`config.mk`:
```
export PLATFORM = asap7
export DESIGN_NAME = flag_branch_sequencer
export DESIGN_NICKNAME = d
export VERILOG_FILES = /design/src/rtl/flag_branch_sequencer_pkg.sv /design/src/rtl/flag_branch_sequencer_return_stack.sv /design/src/rtl/flag_branch_sequencer.sv
export SDC_FILE = /design/constraint.sdc
export NUM_CORES = 1
export LEC_CHECK = 0
export BUFFER_PORTS_ARGS = -buffer_cell BUFx4_ASAP7_75t_R
export CAP_MARGIN = 20
export CORE_MARGIN = 1.5
export CORE_UTILIZATION = 45
export CORNER = BC
export DETAILED_ROUTE_END_ITERATION = 10
export PLACE_DENSITY = 0.68
export SYNTH_ARGS = -nofsm -noshare
export SYNTH_HDL_FRONTEND = slang
export SYNTH_SLANG_ARGS = --single-unit
```
`constraint.sdc`:
```
# times in ps, capacitances in fF
create_clock -name CLK -period 170 [get_ports CLK]
set_input_delay 17 -clock CLK [delete_from_list [all_inputs] [get_ports CLK]]
set_output_delay 17 -clock CLK [all_outputs]
set_load 2 [all_outputs]
```
`src/rtl/flag_branch_sequencer_pkg.sv`:
```
// Shared definitions for the flag-driven branch sequencer: opcodes, FSM states
// and the default address width.
package flag_branch_sequencer_pkg;

  localparam int DEFAULT_PC_WIDTH = 4;

  typedef enum logic [2:0] {
    OP_NEXT = 3'b000,
    OP_JMP  = 3'b001,
    OP_JC   = 3'b010,
    OP_JNC  = 3'b011,
    OP_JZ   = 3'b100,
    OP_JNZ  = 3'b101,
    OP_CALL = 3'b110,
    OP_RET  = 3'b111
  } op_e;

  typedef enum logic {
    ST_RUN  = 1'b0,
    ST_HALT = 1'b1
  } state_e;

endpackage

```
`src/rtl/flag_branch_sequencer_return_stack.sv`:
```
// LIFO return-address stack with combinational top-of-stack output.
// Push while full and pop while empty are ignored; the caller detects them.
module flag_branch_sequencer_return_stack
  import flag_branch_sequencer_pkg::*;
#(
  parameter int PC_WIDTH    = DEFAULT_PC_WIDTH,
  parameter int STACK_DEPTH = 4
) (
  input  logic                CLK,
  input  logic                RST,
  input  logic                PUSH,
  input  logic                POP,
  input  logic [PC_WIDTH-1:0] DIN,
  output logic [PC_WIDTH-1:0] DOUT,
  output logic                FULL,
  output logic                EMPTY
);

  localparam int IDX_W = $clog2(STACK_DEPTH);
  localparam int SP_W  = IDX_W + 1;

  logic [PC_WIDTH-1:0] mem_q [STACK_DEPTH];
  logic [SP_W-1:0]     sp_q, sp_d;
  logic [IDX_W-1:0]    wr_idx_s, top_idx_s;
  logic                do_push_s;

  // The write slot is SP itself; when full its low bits wrap to 0, so SP-1 still names the top.
  assign wr_idx_s  = sp_q[IDX_W-1:0];
  assign top_idx_s = wr_idx_s - IDX_W'(1);
  assign FULL      = (sp_q == SP_W'(STACK_DEPTH));
  assign EMPTY     = (sp_q == SP_W'(0));
  assign DOUT      = EMPTY ? {PC_WIDTH{1'b0}} : mem_q[top_idx_s];
  assign do_push_s = PUSH && !FULL;

  always_comb begin
    sp_d = sp_q;
    if (do_push_s) begin
      sp_d = sp_q + SP_W'(1);
    end else if (POP && !EMPTY) begin
      sp_d = sp_q - SP_W'(1);
    end else begin
      sp_d = sp_q;
    end
  end

  always_ff @(posedge CLK or posedge RST) begin
    if (RST) begin
      sp_q <= SP_W'(0);
      for (int i = 0; i < STACK_DEPTH; i++) begin
        mem_q[i] <= {PC_WIDTH{1'b0}};
      end
    end else begin
      sp_q <= sp_d;
      if (do_push_s) begin
        mem_q[wr_idx_s] <= DIN;
      end
    end
  end

endmodule

```
`src/rtl/flag_branch_sequencer.sv`:
```
// Program-counter sequencer: picks the next fetch address from the opcode and the
// registered ALU C/Z flags, with call/return through a small return stack.
module flag_branch_sequencer
  import flag_branch_sequencer_pkg::*;
#(
  parameter int PC_WIDTH    = DEFAULT_PC_WIDTH,
  parameter int STACK_DEPTH = 4
) (
  input  logic                CLK,
  input  logic                RST,
  input  logic                EN,
  input  logic [2:0]          OP,
  input  logic [PC_WIDTH-1:0] IMM,
  input  logic                C,
  input  logic                Z,
  output logic [PC_WIDTH-1:0] PC,
  output logic                TAKEN,
  output logic                HALTED,
  output logic                ERR
);

  state_e              state_q, state_d;
  logic [PC_WIDTH-1:0] pc_q, pc_d, pc_inc_s;
  logic                taken_q, taken_d;
  logic                err_q, err_d;
  logic                push_s, pop_s;
  logic [PC_WIDTH-1:0] stk_top_s;
  logic                stk_full_s, stk_empty_s;

  flag_branch_sequencer_return_stack #(
    .PC_WIDTH   (PC_WIDTH),
    .STACK_DEPTH(STACK_DEPTH)
  ) u_stack (
    .CLK  (CLK),
    .RST  (RST),
    .PUSH (push_s),
    .POP  (pop_s),
    .DIN  (pc_inc_s),
    .DOUT (stk_top_s),
    .FULL (stk_full_s),
    .EMPTY(stk_empty_s)
  );

  assign pc_inc_s = pc_q + PC_WIDTH'(1);

  always_comb begin
    state_d = state_q;
    pc_d    = pc_q;
    taken_d = 1'b0;
    err_d   = err_q;
    push_s  = 1'b0;
    pop_s   = 1'b0;
    if (state_q == ST_RUN && EN) begin
      case (OP)
        OP_NEXT: pc_d = pc_inc_s;
        OP_JMP: begin
          pc_d    = IMM;
          taken_d = 1'b1;
        end
        OP_JC: begin
          pc_d    = C ? IMM : pc_inc_s;
          taken_d = C;
        end
        OP_JNC: begin
          pc_d    = !C ? IMM : pc_inc_s;
          taken_d = !C;
        end
        OP_JZ: begin
          pc_d    = Z ? IMM : pc_inc_s;
          taken_d = Z;
        end
        OP_JNZ: begin
          pc_d    = !Z ? IMM : pc_inc_s;
          taken_d = !Z;
        end
        OP_CALL: begin
          if (stk_full_s) begin
            state_d = ST_HALT;
            err_d   = 1'b1;
          end else begin
            push_s  = 1'b1;
            pc_d    = IMM;
            taken_d = 1'b1;
          end
        end
        OP_RET: begin
          if (stk_empty_s) begin
            state_d = ST_HALT;
            err_d   = 1'b1;
          end else begin
            pop_s   = 1'b1;
            pc_d    = stk_top_s;
            taken_d = 1'b1;
          end
        end
        default: pc_d = pc_q;
      endcase
    end else begin
      pc_d = pc_q;
    end
  end

  always_ff @(posedge CLK or posedge RST) begin
    if (RST) begin
      state_q <= ST_RUN;
      pc_q    <= {PC_WIDTH{1'b0}};
      taken_q <= 1'b0;
      err_q   <= 1'b0;
    end else begin
      state_q <= state_d;
      pc_q    <= pc_d;
      taken_q <= taken_d;
      err_q   <= err_d;
    end
  end

  assign PC     = pc_q;
  assign TAKEN  = taken_q;
  assign HALTED = (state_q == ST_HALT);
  assign ERR    = err_q;

endmodule

```
==> metrics.sh, run 1 <==
FILLCELLCOUNT=272
POST_SYNTH_INST_COUNT=167
YOSYS_REGISTER_BITS=25
FINAL.PERIOD_UTILIZATION=1.004
FINALSETUPVIOLCOUNT=3
SYNTHSIMPLEGATEAREAFRAC=0.2298
PLACE.GP.CONGESTION=0.5406
TOTAL_SWITCHING_POWER_W=0.00009650
H-TREE-DEPTH=1
STATUS='finished, violations left'
TIMING_HOLD_VIOLATIONS_FINAL=0
CLOCK_TREE.ROOT_CELL='BUFx2_ASAP7_75t_R'
TIMING.CLOCK.SKEW_PS=3.306
DETAILED_PLACE.AREA_SQ_UM=27.82
IOS=19
P_SEQ_FRAC=0.487
FINAL_AREA_SQ_UM=29.47
GRT_TOTAL_OVFL=0
ANTENNADIODECOUNT=0
MULTI_INPUT_AREA_SQ_UM=11.78
REPORT.FINAL.SLEW_VIOL_COUNT=0
FMAX_MHz=5858
NETLIST_TOP_CELLS_AREA='DFFASRHQNx1_ASAP7_75t_R, NAND2x1_ASAP7_75t_R, OA21x2_ASAP7_75t_R, AO21x1_ASAP7_75t_R, INVx1_ASAP7_75t_R'
DETAILEDROUTE.FIRSTPASSITERATIONCOUNT=2
WORST_SETUP_END_KIND='register'
CTS_TREE='built'
START_KIND='register'
PERIOD_NEEDED_PS=170.7
CRITICAL_PATH.MAX_FANOUT=14
GRT_SETUP_UNREPAIRED='yes'
BUFFER_PORTS.INSERTED=18
LAYOUT_COMMON_CELLS='DFFASRHQNx1_ASAP7_75t_R, TIEHIx1_ASAP7_75t_R, NAND2x1_ASAP7_75t_R, OA21x2_ASAP7_75t_R'
FRACTION_OF_LAYOUT_INSTANCES_USING_A_DRIVE_STRENGTH_ABOVE_1=0.4204
INITIAL_CORE_UTIL=0.4642
DIE_WIDTH_UM=10.18
CLOCK_PATH_BUFFERS=2
SYNTH_LARGEST_TYPE_AREA_FRACTION=0.4080
VIOLATIONS_IN_THE_FINAL_REPORTS='negative setup slack'
NUMBER_OF_GLOBAL_ROUTE_VIAS_BEFORE_REPAIR=1600
GRT_MAX_DEGREE=26
TOTAL_LEAKAGE_POWER_nW=20.95
YOSYS_WARNINGS=1
DRTANTENNAVIOLNETS=0
REQUIRED_TIME_OF_THE_CRITICAL_PATH_PS=207
POWER_DENSITY_nW_PER_UM2=11930
FLOORPLAN.DIE_AREA_SQ_UM=103.7
COREAREA_SQ_UM=50.04
PLACEMENT_ROWS=26
MAXCAPVIOLCOUNT=0
SYNTH_FF_TYPE='DFFASRHQNx1_ASAP7_75t_R'
CRITPATHKIND='reg -> reg'
POWER_SHARE_OF_THE_CLOCK_GROUP=0.385
SYNTH.CELL_AREA_SQ_UM=23.23
POWER.SHARE.COMBINATIONAL=0.128
POWER_REPORT.INTERNAL_TOTAL_W=0.0002549
ASYNC_FLOP_SHARE=1.000
SYN_AVG_CELL_AREA_SQ_UM=0.1391
VIAS_PER_CELL=6.097
SYNTH_TOP_CELL_BY_AREA='DFFASRHQNx1_ASAP7_75t_R'
ROUTED_WIRE_LENGTH_PER_INSTANCE_UM=1.608
REGAREA_SQ_UM=9.477
WORST_VDD_IR_V=0.003860
GRTUSAGETOTAL=0.05461
WORST_SETUP_PATH_STARTPOINT='u_stack.sp_q[1]'
DOMINANT_COMBINATIONAL_CELL_FAMILY_BY_AREA_AFTER_SYNTHESIS='compound AO/OA/AOI/OAI gates'
SYNTH-COMPOUND-AREA-SHARE=0.2360
MAX_SLEW_MARGIN=0.8279
DRC=0
NETLIST-CELL-TYPE-COUNT=31
FINALSETUPTNS_PS=-1.456
WORST_R2R_STARTPOINT='u_stack.sp_q[1]'
ARITHMETIC_CELL_SHARE_OF_THE_SYNTHESIZED_AREA_COUNTING_FULL_ADDERS_HALF_ADDERS_AND_MAJORITY_GATES=0
SYNTH_SEQUENTIAL_AREA_RATIO=0.4080
FLOW.AREA_GROWTH_FROM_SYNTHESIS_PCT=26.87
DETAILEDROUTE.FIRSTITERATIONVIOLATIONS=13
WORST_SETUP_HOLD_PATH_CLK_SLEW_PS=33
DESIGN_POWER_TOTAL_W=0.0003515
INSERTED_CLOCK_BUFFERS=3
NUM_VIAS=1695
CTS_NUM_SINKS=25
MIN-DELAY-PATH-CLASS='in -> async'
CLOCK_LATENCY_PS=38
WIRELENGTH_UM=447
LAYOUT.NETS=239
FINAL.SETUP.WORST_SLACK_PS=-0.7019
FIRST_PASS_GRT_WIRE_LENGTH_UM=722
POWER_SWITCHING_SHARE=0.2746
PLACE.DETAILED.HPWL_UM=337.7
DIE_HEIGHT_UM=10.18
YOSYS.AREA_SHARE.XOR_XNOR=0.03515
CP_DATA_ARRIVAL_TIME_PS=208
SLEW_OF_THE_PIN_WITH_THE_LOWEST_SLEW_MARGIN_PS=55.06
==> power by group through the flow <==
stage | Sequential, W | Combinational, W | Clock, W
after global placement | 0.000177 | 0.0000436 | 0
after global routing | 0.000171 | 0.0000473 | 0.000142
after detailed placement | 0.000177 | 0.0000441 | 0
after CTS | 0.000171 | 0.0000446 | 0.000137
after floorplan | 0.000177 | 0.0000305 | 0
final | 0.000171 | 0.0000450 | 0.000135
==> synth_stat cells, drive strengths merged (4+ instances only) <==
cell	instances
INV	22
BUF	10
OAI21	4
OA211	7
DFFASRHQN	25
AND2	5
NOR2	9
NAND2	23
OA21	19
AO21	10
AND3	7
==> state kept, by name (all words and copies together), names as in the netlist <==
register / cells
PC: 4
TAKEN: 1
ERR: 1
u_stack.sp_q: 3
u_stack.mem_q: 16
==> metrics by stage <==
| stage | util | hold WS [ps] | worst slack (ps) | instances |
|---|---|---|---|---|
| 6_report | 0.5889 | 1.039 | -0.7019 | 278 |
| 5_1_grt | 0.5889 | 0.6766 | -3.877 | 278 |
| 4_1_cts | 0.5755 | 1.524 | -1.557 | 273 |
| 3_5_place_dp | 0.5559 | 39.46 | -0.8654 | 264 |
| 3_3_place_gp | 0.5559 | 39.35 | 0.1074 | 264 |
| 2_1_floorplan | - | 16.33 | -3.225 | 191 |
==> layer usage <==
metal | wire length, um | global-route usage | part of all wire | vias up
M7 | 0 | 0 | 0 | -
M6 | 0 | 0 | 0 | 0
M5 | 13 | 0.01495 | 0.029 | 0
M4 | 33 | 0.01002 | 0.074 | 15
M3 | 223 | 0.1118 | 0.50 | 87
M2 | 175 | 0.1277 | 0.39 | 946
M1 | - | - | - | 647
==> critical path: stages (launching register included) <==
cell                     delay [ps]
DFFASRHQNx1_ASAP7_75t_R          53
BUFx6f_ASAP7_75t_R               22
BUFx6f_ASAP7_75t_R               15
OA211x2_ASAP7_75t_R              21
OA21x2_ASAP7_75t_R               17
AO221x1_ASAP7_75t_R              22
OA21x2_ASAP7_75t_R               17
==> layout make-up <==
cell class,instances,share of cell area
multi-input cells,109,0.3998
flip-flops and latches,25,0.3216
repair buffers,41,0.1400
well taps,52,0.05146
tie cells,25,0.03711
inverters,22,0.03464
clock buffers,4,0.01534
==> logic make-up after synthesis <==
logic type                Yosys count
and+or+nand+nor                    55
other                               1
AOI/OAI and AO/OA                  49
buffers and inverters              32
xor gates and xnor gates            5
DFF                                25
==> repair_timing <==
action,CTS,global route
setup buffers,4,5
resized for setup,3,2
setup endpoints to repair,12,9
pin swaps,4,9
cloned,0,0
hold endpoints to repair,1,0
hold buffers,1,0
==> final timing paths <==
kind	depth (start not counted)	slack [ps]	end
min in group CLK	4	7	PC[1]
setup / recovery	6	-0.7	PC[0]
hold / removal	3	1	PC[0]
hold reg to reg	2	49	PC[3]
max in group asynchronous	3	153	ERR
setup reg to reg	6	-0.7	PC[0]
No activity file was read; power rests on OpenSTA's default activity.
==> run 2, diff against run 1 <==
CORE_UTILIZATION = 50   (was 45)
PLACE_DENSITY = 0.74   (was 0.68)
==> run 2 against run 1 <==
  * The flow still finishes with violations (negative setup slack)
  * Non-clock buffer count shrank 4
  * Sequential power is essentially flat
  * Setup slack lost 2.8 ps
  * Count of clock-buffer cells in the layout is the same
  * Largest power group unchanged
==> metrics.sh, run 2 (synthesis results as in run 1) <==
STATUS='finished, violations left'
VIOLATIONS_IN_THE_FINAL_REPORTS='negative setup slack'
WIRE_LENGTH_THE_DETAILED_ROUTER_PLACED_ON_M2_UM=168  # -4.0%
CLOCK_PATH_BUFFERS=2  # unchanged
POWER_DENSITY_nW_PER_UM2=11040  # -7.5%
TIMING.CLOCK.SKEW_PS=3.116  # -0.1904 ps
DETAILEDPLACE.WORSTSLACK_PS=2.621  # +3.487 ps
START_KIND='register'
FMAX_MHz=5765  # -1.6%
FINAL_AREA_SQ_UM=28.52  # -3.2%
CRITICAL_PATH.MAX_FANOUT=7  # -7
DESIGN_POWER_TOTAL_W=0.0003147  # -10%
DETAIL_ROUTE_M3_WL_UM=225  # +0.90%
FIRST_PASS_GRT_WIRE_LENGTH_UM=719  # -0.42%
COREAREA_SQ_UM=43.74  # -13%
NUM_VIAS=1637  # -3.4%
LAYOUT_COMMON_CELLS='DFFASRHQNx1_ASAP7_75t_R, TIEHIx1_ASAP7_75t_R, NAND2x1_ASAP7_75t_R, INVx1_ASAP7_75t_R, OA21x2_ASAP7_75t_R'
CRITPATHKIND='reg -> reg'
SLEW_OF_THE_PIN_WITH_THE_LOWEST_SLEW_MARGIN_PS=56.84  # +1.774 ps
PLACEMENT_ROWS=24  # -7.7%
WIRELENGTH_UM=441  # -1.3%
TOTAL_LEAKAGE_POWER_nW=19.47  # -7.1%
DETAILEDROUTE.FIRSTPASSITERATIONCOUNT=4  # +2
FILLCELLCOUNT=218  # -20%
LARGEST_REGISTER_FF_COUNT=16  # unchanged
GRT_TOTAL_OVFL=0  # unchanged
INITIAL_CORE_UTIL=0.5310  # +0.06684
CTS_NUM_SINKS=25  # unchanged
MAX_SLEW_MARGIN=0.8224  # -0.005544
PLACE.GP.CONGESTION=0.5554  # +2.7%
FINALSETUPVIOLCOUNT=3  # unchanged
BUFFER_PORTS.INSERTED=18  # unchanged
PERIOD_NEEDED_PS=173.5  # +2.767 ps
REQUIRED_TIME_OF_THE_CRITICAL_PATH_PS=208  # about the same
FLOW.AREA_GROWTH_FROM_SYNTHESIS_PCT=22.79
H-TREE-DEPTH=1  # unchanged
CLOCK_TREE.ROOT_CELL='BUFx2_ASAP7_75t_R'
M4ROUTEDLENGTH_UM=34  # +3.0%
FLOORPLAN.DIE_AREA_SQ_UM=96.33  # -7.1%
WORST_SETUP_HOLD_PATH_CLK_SLEW_PS=31  # -2 ps
NUMBER_OF_GLOBAL_ROUTE_VIAS_BEFORE_REPAIR=1581  # -1.2%
MAXCAPVIOLCOUNT=0  # unchanged
DETAILEDROUTE.FIRSTITERATIONVIOLATIONS=39  # +26
MIN-DELAY-PATH-CLASS='in -> async'
VIAS_PER_CELL=6.063  # -0.56%
PLACE.DETAILED.HPWL_UM=347.5  # +2.9%
ANTENNADIODECOUNT=0  # unchanged
IOS=19  # unchanged
FRACTION_OF_LAYOUT_INSTANCES_USING_A_DRIVE_STRENGTH_ABOVE_1=0.4054  # -0.01495
WORST_SETUP_END_KIND='register'
DIE_HEIGHT_UM=9.815  # -3.6%
DIE_WIDTH_UM=9.815  # -3.6%
LAYOUT.NETS=235  # -1.7%
GRTUSAGETOTAL=0.05665  # +0.002033
FINAL_UTIL=0.6520  # +0.06313
FINAL.PERIOD_UTILIZATION=1.020  # +0.01628
CP_DATA_ARRIVAL_TIME_PS=212  # +3 ps
WORST_VDD_IR_V=0.003571  # -7.5%
INSERTED_CLOCK_BUFFERS=3  # unchanged
CTS_TREE='built'
CRITPATHMAXSTAGEDELAY_PS=62  # +10 ps
CRITICAL_PATH.CELL_CHAIN='INVx2, OA211x2, AO21x1, AO222x2, OA21x2'
REPORT.FINAL.SLEW_VIOL_COUNT=0  # unchanged
CLOCK_LATENCY_PS=37  # about the same
FINAL.SETUP.WORST_SLACK_PS=-3.469  # -2.767 ps
GRT_SETUP_UNREPAIRED='yes'
DETAILED_PLACE.AREA_SQ_UM=27.56  # -0.94%
TOP_REGISTER='u_stack.mem_q'
ROUTED_WIRE_LENGTH_PER_INSTANCE_UM=1.633  # +1.6%
CRITPATHSLOWESTCELL='DFFASRHQNx1_ASAP7_75t_R'
GRT_MAX_DEGREE=26  # unchanged
DRTANTENNAVIOLNETS=0  # unchanged
DRC=0  # unchanged
TIMING_HOLD_VIOLATIONS_FINAL=0  # unchanged
run 2: final timing paths:
kind / from / end / slack (ps) / cells after the start
max: u_stack.sp_q[0] / PC[3] / -3 / 5
min: RST / u_stack.mem_q[10] / 2 / 3
max reg2reg: u_stack.sp_q[0] / PC[3] / -3 / 5
min reg2reg: PC[3] / PC[3] / 50 / 2
max in group asynchronous: RST / PC[3] / 151 / 3
min in group CLK: IMM[1] / PC[1] / 9 / 4
run 2: cell type report:
cell class                      count  area (sq um)  area share
Tie cell                           25         1.094     0.03834
Sequential cell                    25         9.477      0.3323
Multi-Input combinational cell    109         11.72      0.4110
Clock buffer                        4        0.2916     0.01022
Tap cell                           48         1.400     0.04908
Timing Repair Buffer               37         3.528      0.1237
Inverter                           22         1.006     0.03528
run 2: stage by stage:
stage | setup TNS (ps) | hold slack [ps] | std cells
after floorplan | -14.24 | 16.33 | 191
after global placement | 0 | 38.86 | 259
after detailed placement | 0 | 39.62 | 259
after CTS | 0 | 3.082 | 267
after global routing | -23.51 | 1.588 | 270
final | -7.716 | 2.434 | 270
run 2: worst max-delay path, delay by kind of cell, from the launching register on:
family	cells	cell delay, ps
AO/OA/AOI/OAI	4	94
buffers and inverters	1	17
flip-flops	1	62
run 2: power breakdown:
group / internal [W] / switching, W
combinational: 0.0000191 / 0.0000258
clock: 0.0000317 / 0.0000668
sequential: 0.000171 / 0
total: 0.000222 / 0.0000926
run 2: repair_timing:
action                                  CTS  global route
gates resized for setup                   1             2
endpoints found under the setup margin    3             6
endpoints found under the hold margin     2             0
hold buffers                              2             0
setup buffers                             2             3
pin swaps                                 2             3
run 2: metal layers:
layer,part of all wire,global-route usage,vias to the layer above
M1,-,-,642
M2,0.38,0.1273,903
M3,0.51,0.1151,77
M4,0.077,0.01332,15
M5,0.029,0.01766,0
M6,0,0,0
M7,0,0,-
